<file path="src/rtl/cpu_sequencer.sv">
// ----------------------------------------------------------------------------
// cpu_sequencer
//   Multi-cycle control FSM for the 8-bit core. Each instruction moves through
//   FETCH -> DECODE -> EXECUTE -> WRITEBACK. The FSM gates the decoder's ALU and
//   register-write enables into the datapath, and drives the PC advance/load
//   strobes for sequential flow and conditional branches. It also handles HALT,
//   board single-step, and a saturating retired-instruction counter.
//
//   State | Meaning
//   ------+---------------------------------------------------------------
//   IDLE  | one cycle after reset release, then FETCH
//   FETCH | ir_load pulse, ROM word into the instruction register
//   DECODE| decode inputs latched; HALT is detected here
//   EXEC  | alu_en from the latched decode; flags captured for ALU ops
//   WB    | write_en, pc_en, pc_overwrite on a taken branch; retire count
//   STEP  | single-step park; a step_pulse starts the next fetch
//   HALTED| core stopped; resume_pulse gives one skip cycle (pc_en) then FETCH
//
// Ports
//   i_clk, i_rst_n                 system clock, async active-low reset
//   i_dec_alu_en, i_dec_write_en   decoder enables (latched in DECODE)
//   i_dec_halt                     decoder HALT indication (used in DECODE)
//   i_dec_br_op[1:0]               00 none, 01 JMP, 10 JZ, 11 JC
//   i_alu_zero, i_alu_carry        datapath flags, valid during EXECUTE
//   i_step_mode                    1 = park in STEP_WAIT after every instruction
//   i_step_pulse, i_resume_pulse   single-cycle board pulses
//   o_ir_load, o_alu_en, o_write_en, o_pc_en, o_pc_overwrite   datapath strobes
//   o_halted                       core is in HALTED
//   o_state[2:0]                   current state code (debug)
//   o_retired[CNT_W-1:0]           retired instruction count, saturating
// ----------------------------------------------------------------------------
module cpu_sequencer #(
    parameter int CNT_W = 16
) (
    input  logic             i_clk,
    input  logic             i_rst_n,
    input  logic             i_dec_alu_en,
    input  logic             i_dec_write_en,
    input  logic             i_dec_halt,
    input  logic [1:0]       i_dec_br_op,
    input  logic             i_alu_zero,
    input  logic             i_alu_carry,
    input  logic             i_step_mode,
    input  logic             i_step_pulse,
    input  logic             i_resume_pulse,
    output logic             o_ir_load,
    output logic             o_alu_en,
    output logic             o_write_en,
    output logic             o_pc_en,
    output logic             o_pc_overwrite,
    output logic             o_halted,
    output logic [2:0]       o_state,
    output logic [CNT_W-1:0] o_retired
);

    typedef enum logic [2:0] {
        S_IDLE      = 3'd0,
        S_FETCH     = 3'd1,
        S_DECODE    = 3'd2,
        S_EXECUTE   = 3'd3,
        S_WRITEBACK = 3'd4,
        S_STEP_WAIT = 3'd5,
        S_HALTED    = 3'd6
    } state_t;

    localparam logic [CNT_W-1:0] CNT_MAX = {CNT_W{1'b1}};
    localparam logic [CNT_W-1:0] CNT_ONE = {{(CNT_W-1){1'b0}}, 1'b1};

    state_t           r_state;
    state_t           w_next_state;
    logic             r_alu_en_l;
    logic             r_write_en_l;
    logic [1:0]       r_br_op_l;
    logic             r_flag_z;
    logic             r_flag_c;
    logic             r_resume;
    logic             w_resume_next;
    logic [CNT_W-1:0] r_retired;
    logic             w_taken;

    // Branches test the flags of the most recent ALU instruction, never the
    // live datapath flags.
    assign w_taken = (r_br_op_l == 2'b01) ||
                     ((r_br_op_l == 2'b10) && r_flag_z) ||
                     ((r_br_op_l == 2'b11) && r_flag_c);

    always_ff @(posedge i_clk or negedge i_rst_n) begin
        if (!i_rst_n) begin
            r_state      <= S_IDLE;
            r_alu_en_l   <= 1'b0;
            r_write_en_l <= 1'b0;
            r_br_op_l    <= 2'b00;
            r_flag_z     <= 1'b0;
            r_flag_c     <= 1'b0;
            r_resume     <= 1'b0;
            r_retired    <= '0;
        end else begin
            r_state  <= w_next_state;
            r_resume <= w_resume_next;
            if (r_state == S_DECODE) begin
                r_alu_en_l   <= i_dec_alu_en;
                r_write_en_l <= i_dec_write_en;
                r_br_op_l    <= i_dec_br_op;
            end
            if ((r_state == S_EXECUTE) && r_alu_en_l) begin
                r_flag_z <= i_alu_zero;
                r_flag_c <= i_alu_carry;
            end
            if ((r_state == S_WRITEBACK) && (r_retired != CNT_MAX)) begin
                r_retired <= r_retired + CNT_ONE;
            end
        end
    end

    // Next-state logic. The resume request is registered so the skip-past-HALT
    // pc_en is a clean state-decoded strobe rather than a copy of the pulse.
    always_comb begin
        w_next_state  = r_state;
        w_resume_next = 1'b0;
        case (r_state)
            S_IDLE:      w_next_state = S_FETCH;
            S_FETCH:     w_next_state = S_DECODE;
            S_DECODE:    w_next_state = i_dec_halt ? S_HALTED : S_EXECUTE;
            S_EXECUTE:   w_next_state = S_WRITEBACK;
            S_WRITEBACK: w_next_state = i_step_mode ? S_STEP_WAIT : S_FETCH;
            S_STEP_WAIT: begin
                if (i_step_pulse) begin
                    w_next_state = S_FETCH;
                end
            end
            S_HALTED: begin
                if (r_resume) begin
                    w_next_state = S_FETCH;
                end else if (i_resume_pulse) begin
                    w_resume_next = 1'b1;
                end
            end
            default:     w_next_state = S_IDLE;
        endcase
    end

    always_comb begin
        o_ir_load      = 1'b0;
        o_alu_en       = 1'b0;
        o_write_en     = 1'b0;
        o_pc_en        = 1'b0;
        o_pc_overwrite = 1'b0;
        o_halted       = 1'b0;
        case (r_state)
            S_FETCH:     o_ir_load = 1'b1;
            S_EXECUTE:   o_alu_en  = r_alu_en_l;
            S_WRITEBACK: begin
                o_write_en     = r_write_en_l;
                o_pc_en        = 1'b1;
                o_pc_overwrite = w_taken;
            end
            S_HALTED: begin
                o_halted = 1'b1;
                o_pc_en  = r_resume;
            end
            default: ;
        endcase
    end

    assign o_state   = r_state;
    assign o_retired = r_retired;

endmodule

</file>
<file path="config.mk">
export PLATFORM = ihp-sg13g2
export DESIGN_NAME = cpu_sequencer
export DESIGN_NICKNAME = d
export VERILOG_FILES = /design/src/rtl/cpu_sequencer.sv
export SDC_FILE = /design/constraint.sdc
export NUM_CORES = 1
export LEC_CHECK = 0
export BUFFER_PORTS_ARGS = -buffer_cell sg13g2_buf_2
export CAP_MARGIN = 10
export CORE_ASPECT_RATIO = 0.8
export CORE_MARGIN = 30
export CORE_UTILIZATION = 47
export DETAILED_ROUTE_END_ITERATION = 8
export PLACE_DENSITY = 0.76
export SLEW_MARGIN = 25
export SYNTH_ARGS = -nofsm -noshare
export SYNTH_HDL_FRONTEND = slang
export SYNTH_SLANG_ARGS = --single-unit
</file>
<file path="constraint.sdc">
create_clock -name i_clk -period 1 [get_ports i_clk]
set_input_delay 0.3 -clock i_clk [delete_from_list [all_inputs] [get_ports i_clk]]
set_output_delay 0.3 -clock i_clk [all_outputs]
set_load 0.03 [all_outputs]
</file>
<file path="ihp-sg13g2_excerpts/config.mk">
# From ihp-sg13g2/config.mk (excerpt)
# A value set with ?= is a default, which the design's own settings replace.
export DONT_USE_CELLS += \
sg13g2_lgcp_1 \
sg13g2_sighold \
sg13g2_slgcp_1 \
sg13g2_dfrbp_2
export CORE_MARGIN ?= 17.5
export PLACE_DENSITY ?= 0.65
export MIN_ROUTING_LAYER    ?= Metal2
export MAX_ROUTING_LAYER    ?= Metal5
</file>
<file path="ihp-sg13g2_excerpts/tech.lef">
# From ihp-sg13g2/lef/sg13g2_tech.lef (excerpt)
LAYER Metal1
  TYPE ROUTING ;
  DIRECTION HORIZONTAL ;
  PITCH 0.42 ;
  WIDTH 0.16 ;
END Metal1
LAYER Metal2
  TYPE ROUTING ;
  DIRECTION VERTICAL ;
  PITCH 0.48 ;
  WIDTH 0.20 ;
END Metal2
LAYER Metal3
  TYPE ROUTING ;
  DIRECTION HORIZONTAL ;
  PITCH 0.42 ;
  WIDTH 0.20 ;
END Metal3
LAYER Metal4
  TYPE ROUTING ;
  DIRECTION VERTICAL ;
  PITCH 0.48 ;
  WIDTH 0.20 ;
END Metal4
LAYER Metal5
  TYPE ROUTING ;
  DIRECTION HORIZONTAL ;
  PITCH 0.42 ;
  WIDTH 0.20 ;
END Metal5
# From ihp-sg13g2/lef/sg13g2_stdcell.lef (excerpt)
SITE CoreSite
  CLASS CORE ;
  SIZE 0.48 BY 3.78 ;
END CoreSite
</file>
<file path="ihp-sg13g2_excerpts/setRC.tcl">
# From ihp-sg13g2/setRC.tcl (excerpt)
# kohm/um and pF/um, for estimates until the routed wires are extracted.
set_layer_rc -layer Metal2 -resistance 2.53519E-03 -capacitance 1.69121E-04
set_layer_rc -layer Metal3 -resistance 1.54329E-03 -capacitance 1.82832E-04
set_layer_rc -layer Metal4 -resistance 6.31424E-04 -capacitance 1.66454E-04
set_layer_rc -layer Metal5 -resistance 6.84051E-04 -capacitance 8.57431E-05
set_wire_rc -signal -resistance 2.07259E-03 -capacitance 1.73072E-04
set_wire_rc -clock -resistance 2.48603E-03 -capacitance 1.44812E-04
</file>
<file path="ihp-sg13g2_excerpts/cells.lib">
/* Parts of the Liberty data used for synthesis and timing (excerpt, values as in the source).
   Cells: for some kinds of gate, the type with the most total area after synthesis of run 1. It
   also covers part of the worst setup path after synthesis of run 1. Delay tables are given for
   some arcs of that path, cut to the rows and columns near its slews and loads. Further tables are
   examples, with their first few index points only. Other cells, attributes and tables are omitted.
   */
/* ihp-sg13g2/lib/sg13g2_stdcell_typ_1p20V_25C.lib */
library (sg13g2_stdcell_typ_1p20V_25C) {
  delay_model : table_lookup;
  capacitive_load_unit (1,pf);
  leakage_power_unit : "1pW";
  time_unit : "1ns";
  voltage_unit : "1V";
  input_threshold_pct_fall : 50;
  input_threshold_pct_rise : 50;
  nom_temperature : 25;
  nom_voltage : 1.2;
  output_threshold_pct_fall : 50;
  output_threshold_pct_rise : 50;
  slew_lower_threshold_pct_fall : 20;
  slew_lower_threshold_pct_rise : 20;
  slew_upper_threshold_pct_fall : 80;
  slew_upper_threshold_pct_rise : 80;
  operating_conditions (sg13g2_stdcell_typ_1p20V_25C) {
    process : 1;
    temperature : 25;
    voltage : 1.2;
  }
  lu_table_template (TIMING_DELAY_7x7ds1) {
    variable_1 : input_net_transition;
    variable_2 : total_output_net_capacitance;
  }
  power_lut_template (passive_POWER_7x1ds1) {
    variable_1 : input_transition_time;
  }
  cell (sg13g2_buf_8) {
    area : 23.5872;
    pin (X) {
      direction : "output";
      function : "A";
      timing () {
        related_pin : "A";
        timing_sense : positive_unate;
        timing_type : combinational;
        cell_rise (TIMING_DELAY_7x7ds1) {
          index_1 ("0.0966, 0.174");
          index_2 ("0.001, 0.1872");
          values ( \
            "0.0936785, 0.167695", \
            "0.118276, 0.194256" \
          );
        }
      }
    }
    pin (A) {
      direction : "input";
      capacitance : 0.00856578;
    }
  }
  cell (sg13g2_dfrbpq_1) {
    area : 48.9888;
    cell_leakage_power : 510.516;
    pin (Q) {
      direction : "output";
      function : "IQ";
      timing () {
        related_pin : "CLK";
        timing_sense : non_unate;
        timing_type : rising_edge;
        cell_rise (TIMING_DELAY_7x7ds1) {
          index_1 ("0.0186, 0.0966, 0.174");
          index_2 ("0.0234, 0.039");
          values ( \
            "0.221556, 0.264872", \
            "0.259702, 0.303134", \
            "0.28525, 0.328671" \
          );
        }
      }
    }
    pin (CLK) {
      direction : "input";
      capacitance : 0.00276968;
      internal_power () {
        rise_power (passive_POWER_7x1ds1) {
          index_1 ("0.0186, 0.0966, 0.174");
          values ( \
            "0.0110468, 0.0106605, 0.0106869" \
          );
        }
      }
    }
    pin (D) {
      direction : "input";
      capacitance : 0.00141962;
    }
    pin (RESET_B) {
      direction : "input";
      capacitance : 0.00508666;
    }
    ff (IQ,IQN) {
      clear : "RESET_B'";
      clocked_on : "CLK";
      next_state : "D";
    }
  }
  cell (sg13g2_mux2_1) {
    area : 18.144;
    cell_leakage_power : 246.339;
    pin (X) {
      direction : "output";
      function : "(!S*A0)+(S*A1)";
    }
    pin (A0) {
      direction : "input";
      capacitance : 0.00278055;
    }
    pin (A1) {
      direction : "input";
      capacitance : 0.00288461;
    }
    pin (S) {
      direction : "input";
      capacitance : 0.00505031;
    }
  }
  cell (sg13g2_nand2b_1) {
    area : 9.072;
    pin (Y) {
      direction : "output";
      function : "!(!A_N*B)";
      timing () {
        related_pin : "B";
        timing_sense : negative_unate;
        timing_type : combinational;
        cell_fall (TIMING_DELAY_7x7ds1) {
          index_1 ("0.0966, 0.174, 0.3294");
          index_2 ("0.001, 0.0234");
          values ( \
            "0.0611691, 0.167966", \
            "0.0754259, 0.198831", \
            "0.0940075, 0.24977" \
          );
        }
      }
    }
    pin (A_N) {
      direction : "input";
      capacitance : 0.00224218;
    }
    pin (B) {
      direction : "input";
      capacitance : 0.00302537;
    }
  }
  cell (sg13g2_nor2_1) {
    area : 7.2576;
    cell_leakage_power : 82.9235;
    pin (Y) {
      direction : "output";
      function : "!(A+B)";
      timing () {
        related_pin : "B";
        timing_sense : negative_unate;
        timing_type : combinational;
        cell_rise (TIMING_DELAY_7x7ds1) {
          index_1 ("0.0966, 0.174");
          index_2 ("0.0234, 0.039, 0.0648");
          values ( \
            "0.203188, 0.293381, 0.442158", \
            "0.236449, 0.327929, 0.476635" \
          );
        }
      }
    }
    pin (A) {
      direction : "input";
      capacitance : 0.00304068;
    }
    pin (B) {
      direction : "input";
      capacitance : 0.00291906;
    }
  }
  cell (sg13g2_nor2b_2) {
    area : 12.7008;
    pin (Y) {
      direction : "output";
      function : "!(A+!B_N)";
      timing () {
        related_pin : "B_N";
        timing_sense : positive_unate;
        timing_type : combinational;
        cell_rise (TIMING_DELAY_7x7ds1) {
          index_1 ("0.0186, 0.0966");
          index_2 ("0.001, 0.0468");
          values ( \
            "0.0785573, 0.213982", \
            "0.116584, 0.252127" \
          );
        }
      }
    }
    pin (A) {
      direction : "input";
      capacitance : 0.00567165;
    }
    pin (B_N) {
      direction : "input";
      capacitance : 0.00268047;
    }
  }
  cell (sg13g2_xor2_1) {
    area : 14.5152;
    cell_leakage_power : 184.817;
    pin (X) {
      direction : "output";
      function : "(A^B)";
    }
    pin (A) {
      direction : "input";
      capacitance : 0.00574527;
    }
    pin (B) {
      direction : "input";
      capacitance : 0.00513561;
    }
  }
}
</file>
-- Use of the excerpt's cells after synthesis of run 1
- instances and area (cell ; count ; area of all instances (um^2)):
    dfrbpq_1 ; 26 ; 1273.7
    mux2_1 ; 6 ; 108.9
    xor2_1 ; 7 ; 101.6
    nor2_1 ; 13 ; 94.3
    nand2b_1 ; 6 ; 54.4
    buf_8 ; 1 ; 23.6
    nor2b_2 ; 1 ; 12.7
    other types (17) ; 67 ; 645.9
    all cells ; 127 ; 2315.1

-- Cell delays on the worst setup path before layout of run 1
Ideal clock, no wire load.
- path kind: register -> output
- clock arrival at the launching flip-flop: 0.0000 ns
- arcs (cell ; arc ; transitions ; input transition (ns) ; load capacitance (pF) ; arc delay (ns)):
    dfrbpq_1 ; CLK to Q ; rise to rise ; 0.0000 ; 0.0387 ; 0.2549
    buf_8 ; A to X ; rise to rise ; 0.1644 ; 0.0276 ; 0.1261
    nor2b_2 ; B_N to Y ; rise to rise ; 0.0339 ; 0.0197 ; 0.1415
    nand2b_1 ; B to Y ; rise to fall ; 0.1188 ; 0.0181 ; 0.1505
    nor2_1 ; B to Y ; fall to rise ; 0.1226 ; 0.0300 ; 0.2527
- arrival: 0.9257 ns
- data required time: 0.7000 ns
- setup slack: -0.2257 ns

==> results of run 1 <==
==> sequential cells by signal, summed over array words and instances, names as in the netlist <==
signal,cells
r_alu_en_l,1
r_flag_z,1
r_write_en_l,1
o_state,3
o_retired,16
r_flag_c,1
r_br_op_l,2
r_resume,1
==> cell usage after synthesis, drive strengths merged <==
| library cell | n |
|---|---|
| nand2 | 5 |
| nand2b | 6 |
| nor2b | 6 |
| and3 | 4 |
| nor3 | 7 |
| nor2 | 13 |
| and2 | 2 |
| and4 | 2 |
| xnor2 | 3 |
| dfrbpq | 26 |
| nor4 | 2 |
| buf | 2 |
| nand4 | 7 |
| xor2 | 7 |
| inv | 6 |
| or2 | 2 |
| a22oi | 1 |
| o21ai | 9 |
| a21oi | 8 |
| nand3 | 3 |
| mux2 | 6 |
==> cells by family after synthesis <==
family	Yosys count	synth area share [%]
multiplexers	6	4.70
XOR/XNOR	10	6.27
flip-flops	26	55.0
AND/OR/NAND/NOR	59	24.1
buffers and inverters	8	2.74
AO/OA/AOI/OAI	18	7.13
==> layout make-up <==
cell class	count	area share, %
Sequential cell	26	37.8
Multi-Input combinational cell	93	31.4
Timing Repair Buffer	93	27.2
Clock buffer	6	2.33
Inverter	6	0.951
Clock inverter	2	0.317
==> routing by layer <==
metal | vias to the layer above | GRT usage (%)
Metal5 | - | 0
Metal4 | 0 | 0
Metal3 | 87 | 7.31
Metal2 | 674 | 11.9
Metal1 | 661 | -
==> what timing repair did <==
item / in CTS / in global routing
endpoints found under the hold margin: 0 / 0
setup buffers: 13 / 17
gates cloned: 0 / 0
pin swaps: 9 / 22
gates resized for setup: 19 / 31
hold buffers: 0 / 0
setup endpoints to repair: 20 / 29
==> final timing paths <==
kind	slack (ps)	from	end	depth (start not counted)
worst max-delay path	-140	o_state[2]	o_halted	4
worst min-delay path	250	i_resume_pulse	r_resume	2
worst max register to register	-110	o_state[2]	o_retired[9]	7
worst min register to register	300	o_retired[11]	o_retired[11]	1
max in group asynchronous	370	i_rst_n	o_retired[14]	2
min in group asynchronous	340	i_rst_n	o_retired[5]	1
==> metrics by stage <==
stage          cells  power (W)  TNS [ps]  worst slack, ps
2_1_floorplan    127    0.00258      -886             -104
3_3_place_gp     191    0.00290     -6.25            -6.25
3_5_place_dp     191    0.00295      -185            -53.0
4_1_cts          212    0.00360      -959             -179
5_1_grt          226    0.00400     -2440             -180
6_report         226    0.00384     -1530             -139
==> power by group through the flow <==
stage	Combinational [W]	Sequential (W)	Clock, W
3_5_place_dp	0.00101	0.00194	0
3_3_place_gp	0.000985	0.00192	0
2_1_floorplan	0.000545	0.00204	0
6_report	0.00149	0.00191	0.000448
4_1_cts	0.00126	0.00189	0.000448
5_1_grt	0.00160	0.00192	0.000482
==> flow_summary_export.csv, run 1 <==
group,metric,value,unit
power,powerDensity,1120,nW/µm²
global_route,grt_pass1_vias,1296,
sta,post-route-min-period,1140,ps
sta,worst_slew_pin_slew,224,ps
synth,synth_top_cell_by_area,"dfrbpq_1",
power,seq_power_share,49.6,%
hold_path,hp-class,"input pin to flip-flop",
route,routed_via_density,6.29,
floorplanning,die_w,138,µm
floorplanning,n_tap_cell,0,
status,violations,"setup timing",
cells_and_area,fin_util,73.0,%
global_route,grt_first_pass_wirelength,8840,µm
route,routed_wl,6550,µm
placement,placed_cell_area,2880,µm²
sta,hold_viol_final,0,
power,p_leak,109,nW
cells_and_area,layout-drive-gt1-share,42.0,%
cells_and_area,regArea,1300,µm²
placement,hpwlAfterDp,4430,µm
cells_and_area,final_cell_mix,"44 x buf_2, 38 x buf_1, 13 x dfrbpq_2, 13 x dfrbpq_1, 10 x buf_8",
global_route,antenna_found_initial,0,
worst_setup_path,critPathMaxStageDelay,210,ps
synth,ys_top_cells_by_area,"dfrbpq_1 55%, mux2_1 4.7%, xor2_1 4.4%, nor2_1 4.1%, o21ai_1 3.5%",
worst_setup_path,cp_num_buf_inv,2,
route,drt_iter0_drc,102,
cts,cts-buffers-inserted,5,
cells_and_area,layout_commonest_cell,"buf_2",
cells_and_area,final_area,3430,µm²
cts,clock_sinks,26,
route,drc,0,
worst_setup_path,crit_family,"simple AND/OR/NAND/NOR gates",
placement,gp_congestion,0.511,
placement,portBuffers,36,
run,cap_violations,0,
floorplanning,core,4700,µm²
route,dr_wl_metal4,472,µm
cells_and_area,multiInputGateArea,1080,µm²
worst_setup_path,cp_slowest_cell,"dfrbpq_2",
worst_setup_path,cp.required,700,ps
cells_and_area,diodes,0,
synth,synth_warnings,1,
route,metal2_length,3370,µm
route,first_pass_iters,4,
route,ant_nets,0,
floorplanning,die_h,123,µm
cts,cts.path.max_buffers,2,
sta,skew,9.38,ps
power,combPwrFrac,38.7,%
cells_and_area,final_nets,237,
worst_setup_path,worstPathMaxFanout,3,
route,via_count,1422,
power,swShare,28.5,%
floorplanning,fp.dieArea,17000,µm²
sta,setup-violations-final,21,
sta,fin_ws,-139,ps
sta,hold_ws,249,ps
sta,drv_slew,0,
global_route,grt_start_max_net_pins,9,
worst_setup_path,crit_chain,"nor2b_2 -> buf_2 -> and2_1 -> buf_8",
synth,ys_ff_latch,26,
route,wl_per_cell,29.0,µm
cts,cts_tree,"done",
synth,synth_cell_types,24,
synth,synth_top_area_share,55.0,%
synth,ys_seq_area_share,55.0,%
route,highest_layer,"Metal4",
power,p_clk_share,11.7,%
status,status,"finished with violations",
power,switching_power,0.00109,W
sta,rsz0062_at_grt,"yes",
synth,avgSynthCellArea,18.2,µm²
cts,clk_pin_slew,60,ps
power,p_int,0.00275,W
floorplanning,num_rows,16,
cells_and_area,fill_cells,204,
synth,synthCells,127,
synth,synthesis.area,2320,µm²
cts,clock_latency,200,ps
global_route,grt_overflow,0,
worst_setup_path,arrival,840,ps
global_route,grt_util_all_layers,4.68,%
sta,relSlewSlack,91.1,%
sta,period_share,114,%
sta,fanout_violations,0,
synth,synth_nets,139,
sta,fmax,878,MHz
floorplanning,ios,37,
floorplanning,start_util,49.2,%
cts,cts_htree_levels,2,
route,dr_wl_metal3,2700,µm
cells_and_area,syn2layout_area_growth,48.3,%
power,ir_drop,11.0,mV
worst_setup_path,critPathCaptureType,"output pin",
cts,cts_root_buf,"buf_4",
worst_setup_path,start_kind,"flip-flop",
worst_setup_path,critPathKind,"flip-flop to output pin",
No activity file was read; power rests on OpenSTA's default activity.
==> inputs of run 2 (changes only) <==
- SKIP_LAST_GASP: not set -> 1
==> run 2 against run 1 <==
The run still ends with setup timing unresolved. Sequential share of layout area grew 0.55 points. Power decreased by 2.2%. Flip-flop and latch count unchanged. Non-clock buffer count down 1. Worst setup slack improved by 6.1 ps. Register-to-register slack gained 40 ps. Cell area decreased by 1.4%. First-iteration DRC count grew 42%. Critical path type unchanged. Critical endpoint unchanged. Largest cell class unchanged. Highest routed layer is now Metal5.
==> flow_summary_export.csv, run 2 (synthesized netlist as in run 1, its figures left out) <==
group,metric,value,unit
sta,post-route-min-period,1130,ps
global_route,grt_first_pass_wirelength,8760,µm
route,dr_wl_metal3,2660,µm
sta,rsz0062_at_grt,"yes",
power,combPwrFrac,37.4,%
cts,cts-buffers-inserted,5,
floorplanning,num_rows,16,
sta,fin_ws,-133,ps
placement,portBuffers,36,
status,violations,"setup timing",
route,routed_wl,6440,µm
power,seq_power_share,50.8,%
floorplanning,die_h,123,µm
cts,clock_sinks,26,
floorplanning,start_util,49.2,%
cts,cts_root_buf,"buf_4",
route,drc,0,
sta,drv_slew,0,
cells_and_area,final_cells,225,
placement,hpwlAfterDp,4430,µm
global_route,grt_overflow,0,
status,status,"finished with violations",
floorplanning,n_tap_cell,0,
cells_and_area,largest_reg_flops,16,
cells_and_area,diodes,0,
global_route,grt_util_all_layers,4.64,%
placement,pre_cts_slack,-53.0,ps
run,cap_violations,0,
route,via_count,1363,
sta,period_share,113,%
sta,fmax,883,MHz
cells_and_area,layout-drive-gt1-share,41.3,%
cts,clock_latency,200,ps
cts,cts.path.max_buffers,2,
sta,setup-violations-final,21,
power,swShare,28.6,%
sta,worst_slew_pin_slew,221,ps
cts,clk_pin_slew,60,ps
floorplanning,die_w,138,µm
worst_setup_path,start_kind,"flip-flop",
hold_path,hp-class,"input pin to flip-flop",
placement,dp.cells,191,
worst_setup_path,cp.required,700,ps
power,p_leak,111,nW
route,dr_wl_metal4,272,µm
cts,cts_tree,"done",
global_route,grt_start_max_net_pins,9,
floorplanning,core,4700,µm²
power,p_int,0.00268,W
cells_and_area,final_nets,236,
sta,skew,9.46,ps
worst_setup_path,worstPathMaxFanout,3,
route,routed_via_density,6.06,
cells_and_area,syn2layout_area_growth,46.2,%
route,wl_per_cell,28.6,µm
placement,gp_congestion,0.511,
cells_and_area,final_area,3380,µm²
cells_and_area,fin_util,72.0,%
route,drt_iter0_drc,145,
worst_setup_path,critPathKind,"flip-flop to output pin",
global_route,antenna_found_initial,0,
power,ir_drop,8.74,mV
route,ant_nets,0,
worst_setup_path,arrival,830,ps
power,switching_power,0.00107,W
cells_and_area,final_cell_mix,"44 x buf_2, 39 x buf_1, 13 x dfrbpq_2, 13 x dfrbpq_1, 9 x o21ai_1",
global_route,grt_pass1_vias,1298,
worst_setup_path,critPathCaptureType,"output pin",
sta,hold_viol_final,0,
power,p_clk_share,11.8,%
floorplanning,ios,37,
cts,cts_htree_levels,2,
route,first_pass_iters,4,
route,metal2_length,3480,µm
floorplanning,fp.dieArea,17000,µm²
sta,relSlewSlack,91.2,%
sta,fanout_violations,0,
placement,placed_cell_area,2880,µm²
cells_and_area,layout_commonest_cell,"buf_2",
power,powerDensity,1110,nW/µm²
sta,hold_ws,268,ps
[run 2: cell types whose count changed in the layout (fill, tap and decap cells not counted)]
cell	previous run	this run
buf_4	7	8
buf_1	38	39
buf_8	10	7
[run 2: final timing paths]
kind	from	to	slack (ps)	cells after the start
min in group asynchronous	i_rst_n	o_retired[5]	340	1
worst max-delay path	o_state[2]	o_halted	-130	4
max in group asynchronous	i_rst_n	o_retired[14]	360	2
worst min-delay path	i_dec_write_en	r_write_en_l	270	3
worst min register to register	o_retired[11]	o_retired[11]	300	1
worst max register to register	o_state[2]	o_retired[9]	-70	7
[run 2: critical path, cell delays in order (launching register included)]
cell and delay [ps]:
dfrbpq_2 210, nor2b_2 140, buf_2 100, and2_1 100, buf_8 90
[run 2: timing repair]
action                                  CTS  global route
endpoints found under the setup margin   20            29
hold buffers                              0             0
setup buffers                            13            15
pin swaps                                 9            21
gates resized for setup                  18            28
[run 2: power by group through the flow]
stage                     Combinational [W]  Clock [W]  Sequential [W]
after global routing                0.00150   0.000479         0.00193
after global placement             0.000985          0         0.00192
after detailed placement            0.00101          0         0.00194
final                               0.00141   0.000442         0.00191
after floorplan                    0.000545          0         0.00204
after CTS                           0.00124   0.000448         0.00189
[run 2: per-layer routing]
layer   up-vias  GRT usage, %  part of all wire (%)
Metal5        -             0                  0.51
Metal4        2             0                   4.2
Metal3       67          7.27                    41
Metal2      637          11.8                    54
Metal1      657             -                     -
[run 2: through the flow]
step	total power (W)	TNS, ps
2_1_floorplan	0.00258	-886
3_3_place_gp	0.00290	-6.25
3_5_place_dp	0.00295	-185
4_1_cts	0.00358	-964
5_1_grt	0.00391	-2380
6_report	0.00376	-1080
[run 2: area by class of cell]
class                   count  area, µm²
multi-input cells          93       1080
fillers                   204       1320
flip-flops and latches     26       1300
inverters                   6       32.7
repair buffers             92        884
clock inverters             2       10.9
clock buffers               6       79.8
==> inputs of run 3 (changes only) <==
- CORE_ASPECT_RATIO: 0.8 -> 1.2
- CORE_MARGIN: 30 -> 20
==> run 3 against run 2 <==
The flow still finishes with violations (setup timing). First-iteration DRC count is 52% lower. Largest cell class unchanged. Critical path type unchanged. Wire length is 19% lower. Clock skew is 5.6 ps lower. Register-to-register slack better by 30 ps. Worst setup slack better by 9.8 ps. Final cell count is 2.7% lower. Combinational power is 4% lower.
==> flow_summary_export.csv, run 3 (synthesized netlist as in run 1, its figures left out) <==
group,metric,value,unit
worst_setup_path,worstPathMaxFanout,3,
power,switching_power,0.000993,W
sta,rsz0062_at_grt,"yes",
cts,clock_latency,200,ps
placement,portBuffers,36,
hold_path,hp-class,"input pin to flip-flop",
run,cap_violations,0,
cells_and_area,diodes,0,
power,seq_power_share,51.5,%
cells_and_area,fill_cells,205,
sta,hold_viol_final,0,
worst_setup_path,critPathKind,"flip-flop to output pin",
cts,cts-buffers-inserted,5,
route,drc,0,
global_route,grt_overflow,0,
sta,setup-violations-final,12,
placement,hpwlAfterDp,3660,µm
route,dr_wl_metal3,2030,µm
placement,gp_congestion,0.529,
route,drt_iter0_drc,70,
sta,skew,3.88,ps
worst_setup_path,arrival,820,ps
power,swShare,26.9,%
cells_and_area,final_area,3360,µm²
cts,clk_pin_slew,50,ps
power,power,0.00369,W
sta,period_share,112,%
floorplanning,core,4580,µm²
cts,clock_sinks,26,
floorplanning,die_h,117,µm
sta,fin_ws,-123,ps
power,powerDensity,1100,nW/µm²
placement,pre_cts_slack,-8.38,ps
cells_and_area,syn2layout_area_growth,45.2,%
power,p_int,0.00269,W
power,p_clk_share,11.7,%
power,combPwrFrac,36.8,%
cts,cts_htree_levels,2,
global_route,grt_util_all_layers,5.73,%
sta,hold_ws,253,ps
floorplanning,start_util,50.5,%
status,violations,"setup timing",
worst_setup_path,critPathCaptureType,"output pin",
cells_and_area,final_cell_mix,"40 x buf_2, 37 x buf_1, 17 x dfrbpq_2",
cells_and_area,layout_commonest_cell,"buf_2",
worst_setup_path,start_kind,"flip-flop",
floorplanning,ios,37,
route,routed_via_density,5.71,
sta,post-route-min-period,1120,ps
sta,fanout_violations,0,
global_route,grt_first_pass_wirelength,7340,µm
cts,cts_tree,"done",
sta,fmax,891,MHz
floorplanning,num_rows,19,
route,routed_wl,5210,µm
placement,placed_cell_area,2890,µm²
worst_setup_path,reg2reg_depth,6,
route,metal2_length,2890,µm
route,wl_per_cell,23.8,µm
floorplanning,fp.dieArea,12200,µm²
sta,relSlewSlack,93.0,%
route,via_count,1251,
floorplanning,n_tap_cell,0,
power,p_leak,102,nW
route,dr_wl_metal4,280,µm
sta,drv_slew,0,
global_route,grt_pass1_vias,1140,
floorplanning,die_w,104,µm
global_route,grt_start_max_net_pins,9,
global_route,antenna_found_initial,0,
cells_and_area,layout-drive-gt1-share,44.3,%
cells_and_area,final_nets,230,
route,ant_nets,0,
cells_and_area,largest_reg_flops,16,
cts,ctsHoldBuffers,0,
power,ir_drop,14.2,mV
worst_setup_path,cp.required,700,ps
route,first_pass_iters,4,
sta,worst_slew_pin_slew,175,ps
hold_path,hold_depth,2,
cts,cts.path.max_buffers,2,
status,status,"finished with violations",
cts,cts_root_buf,"buf_4",
[run 3: cell types whose count changed in the layout (fill, tap and decap cells not counted), sizes merged]
cell,before,now
buf,98,92
[run 3: through the flow]
stage          util (%)  setup TNS [ps]  cells
3_3_place_gp       63.0               0    189
3_5_place_dp       63.0           -8.38    189
6_report           73.3            -679    219
2_1_floorplan         -            -886    127
4_1_cts            68.1            -696    206
5_1_grt            73.3           -1950    219
[run 3: final cells by class]
type	count	area [µm²]	area share (%)
clock buffer	6	79.8	2.37
clock inverter	2	10.9	0.324
inverter	6	32.7	0.971
multi-input combinational	93	1090	32.5
sequential	26	1300	38.8
timing repair buffer	86	842	25.0
[run 3: repair_timing]
action / 4_1_cts / 5_1_grt
setup buffers: 10 / 14
setup endpoints to repair: 10 / 26
gates resized for setup: 12 / 33
pin swaps: 8 / 13
[run 3: final timing paths]
check / startpoint / slack, ps / endpoint
min in group asynchronous: i_rst_n / 310 / r_write_en_l
worst max-delay path: o_state[2] / -120 / o_halted
max in group asynchronous: i_rst_n / 480 / o_retired[9]
worst min-delay path: i_resume_pulse / 250 / r_resume
worst max register to register: o_state[2] / -40 / o_retired[14]
worst min register to register: o_retired[7] / 320 / o_retired[7]
[run 3: power by group through the flow]
| stage | combinational (W) | sequential (W) | clock (W) |
|---|---|---|---|
| 2_1_floorplan | 0.000545 | 0.00204 | 0 |
| 3_3_place_gp | 0.00101 | 0.00192 | 0 |
| 3_5_place_dp | 0.00102 | 0.00193 | 0 |
| 4_1_cts | 0.00120 | 0.00189 | 0.000442 |
| 5_1_grt | 0.00146 | 0.00191 | 0.000482 |
| 6_report | 0.00136 | 0.00190 | 0.000432 |
[run 3: worst max-delay path, cell delays in order (launching register included)]
cell and delay [ps]:
dfrbpq_2 200, nor2b_2 130, buf_2 100, and2_2 110
buf_8 80
[run 3: routing by layer]
metal / global-route usage [%] / vias up / part of all wire [%]
Metal5: 0 / - / 0.31
Metal2: 15.6 / 562 / 55
Metal1: - / 643 / -
Metal4: 0.238 / 3 / 5.4
Metal3: 8.11 / 43 / 39
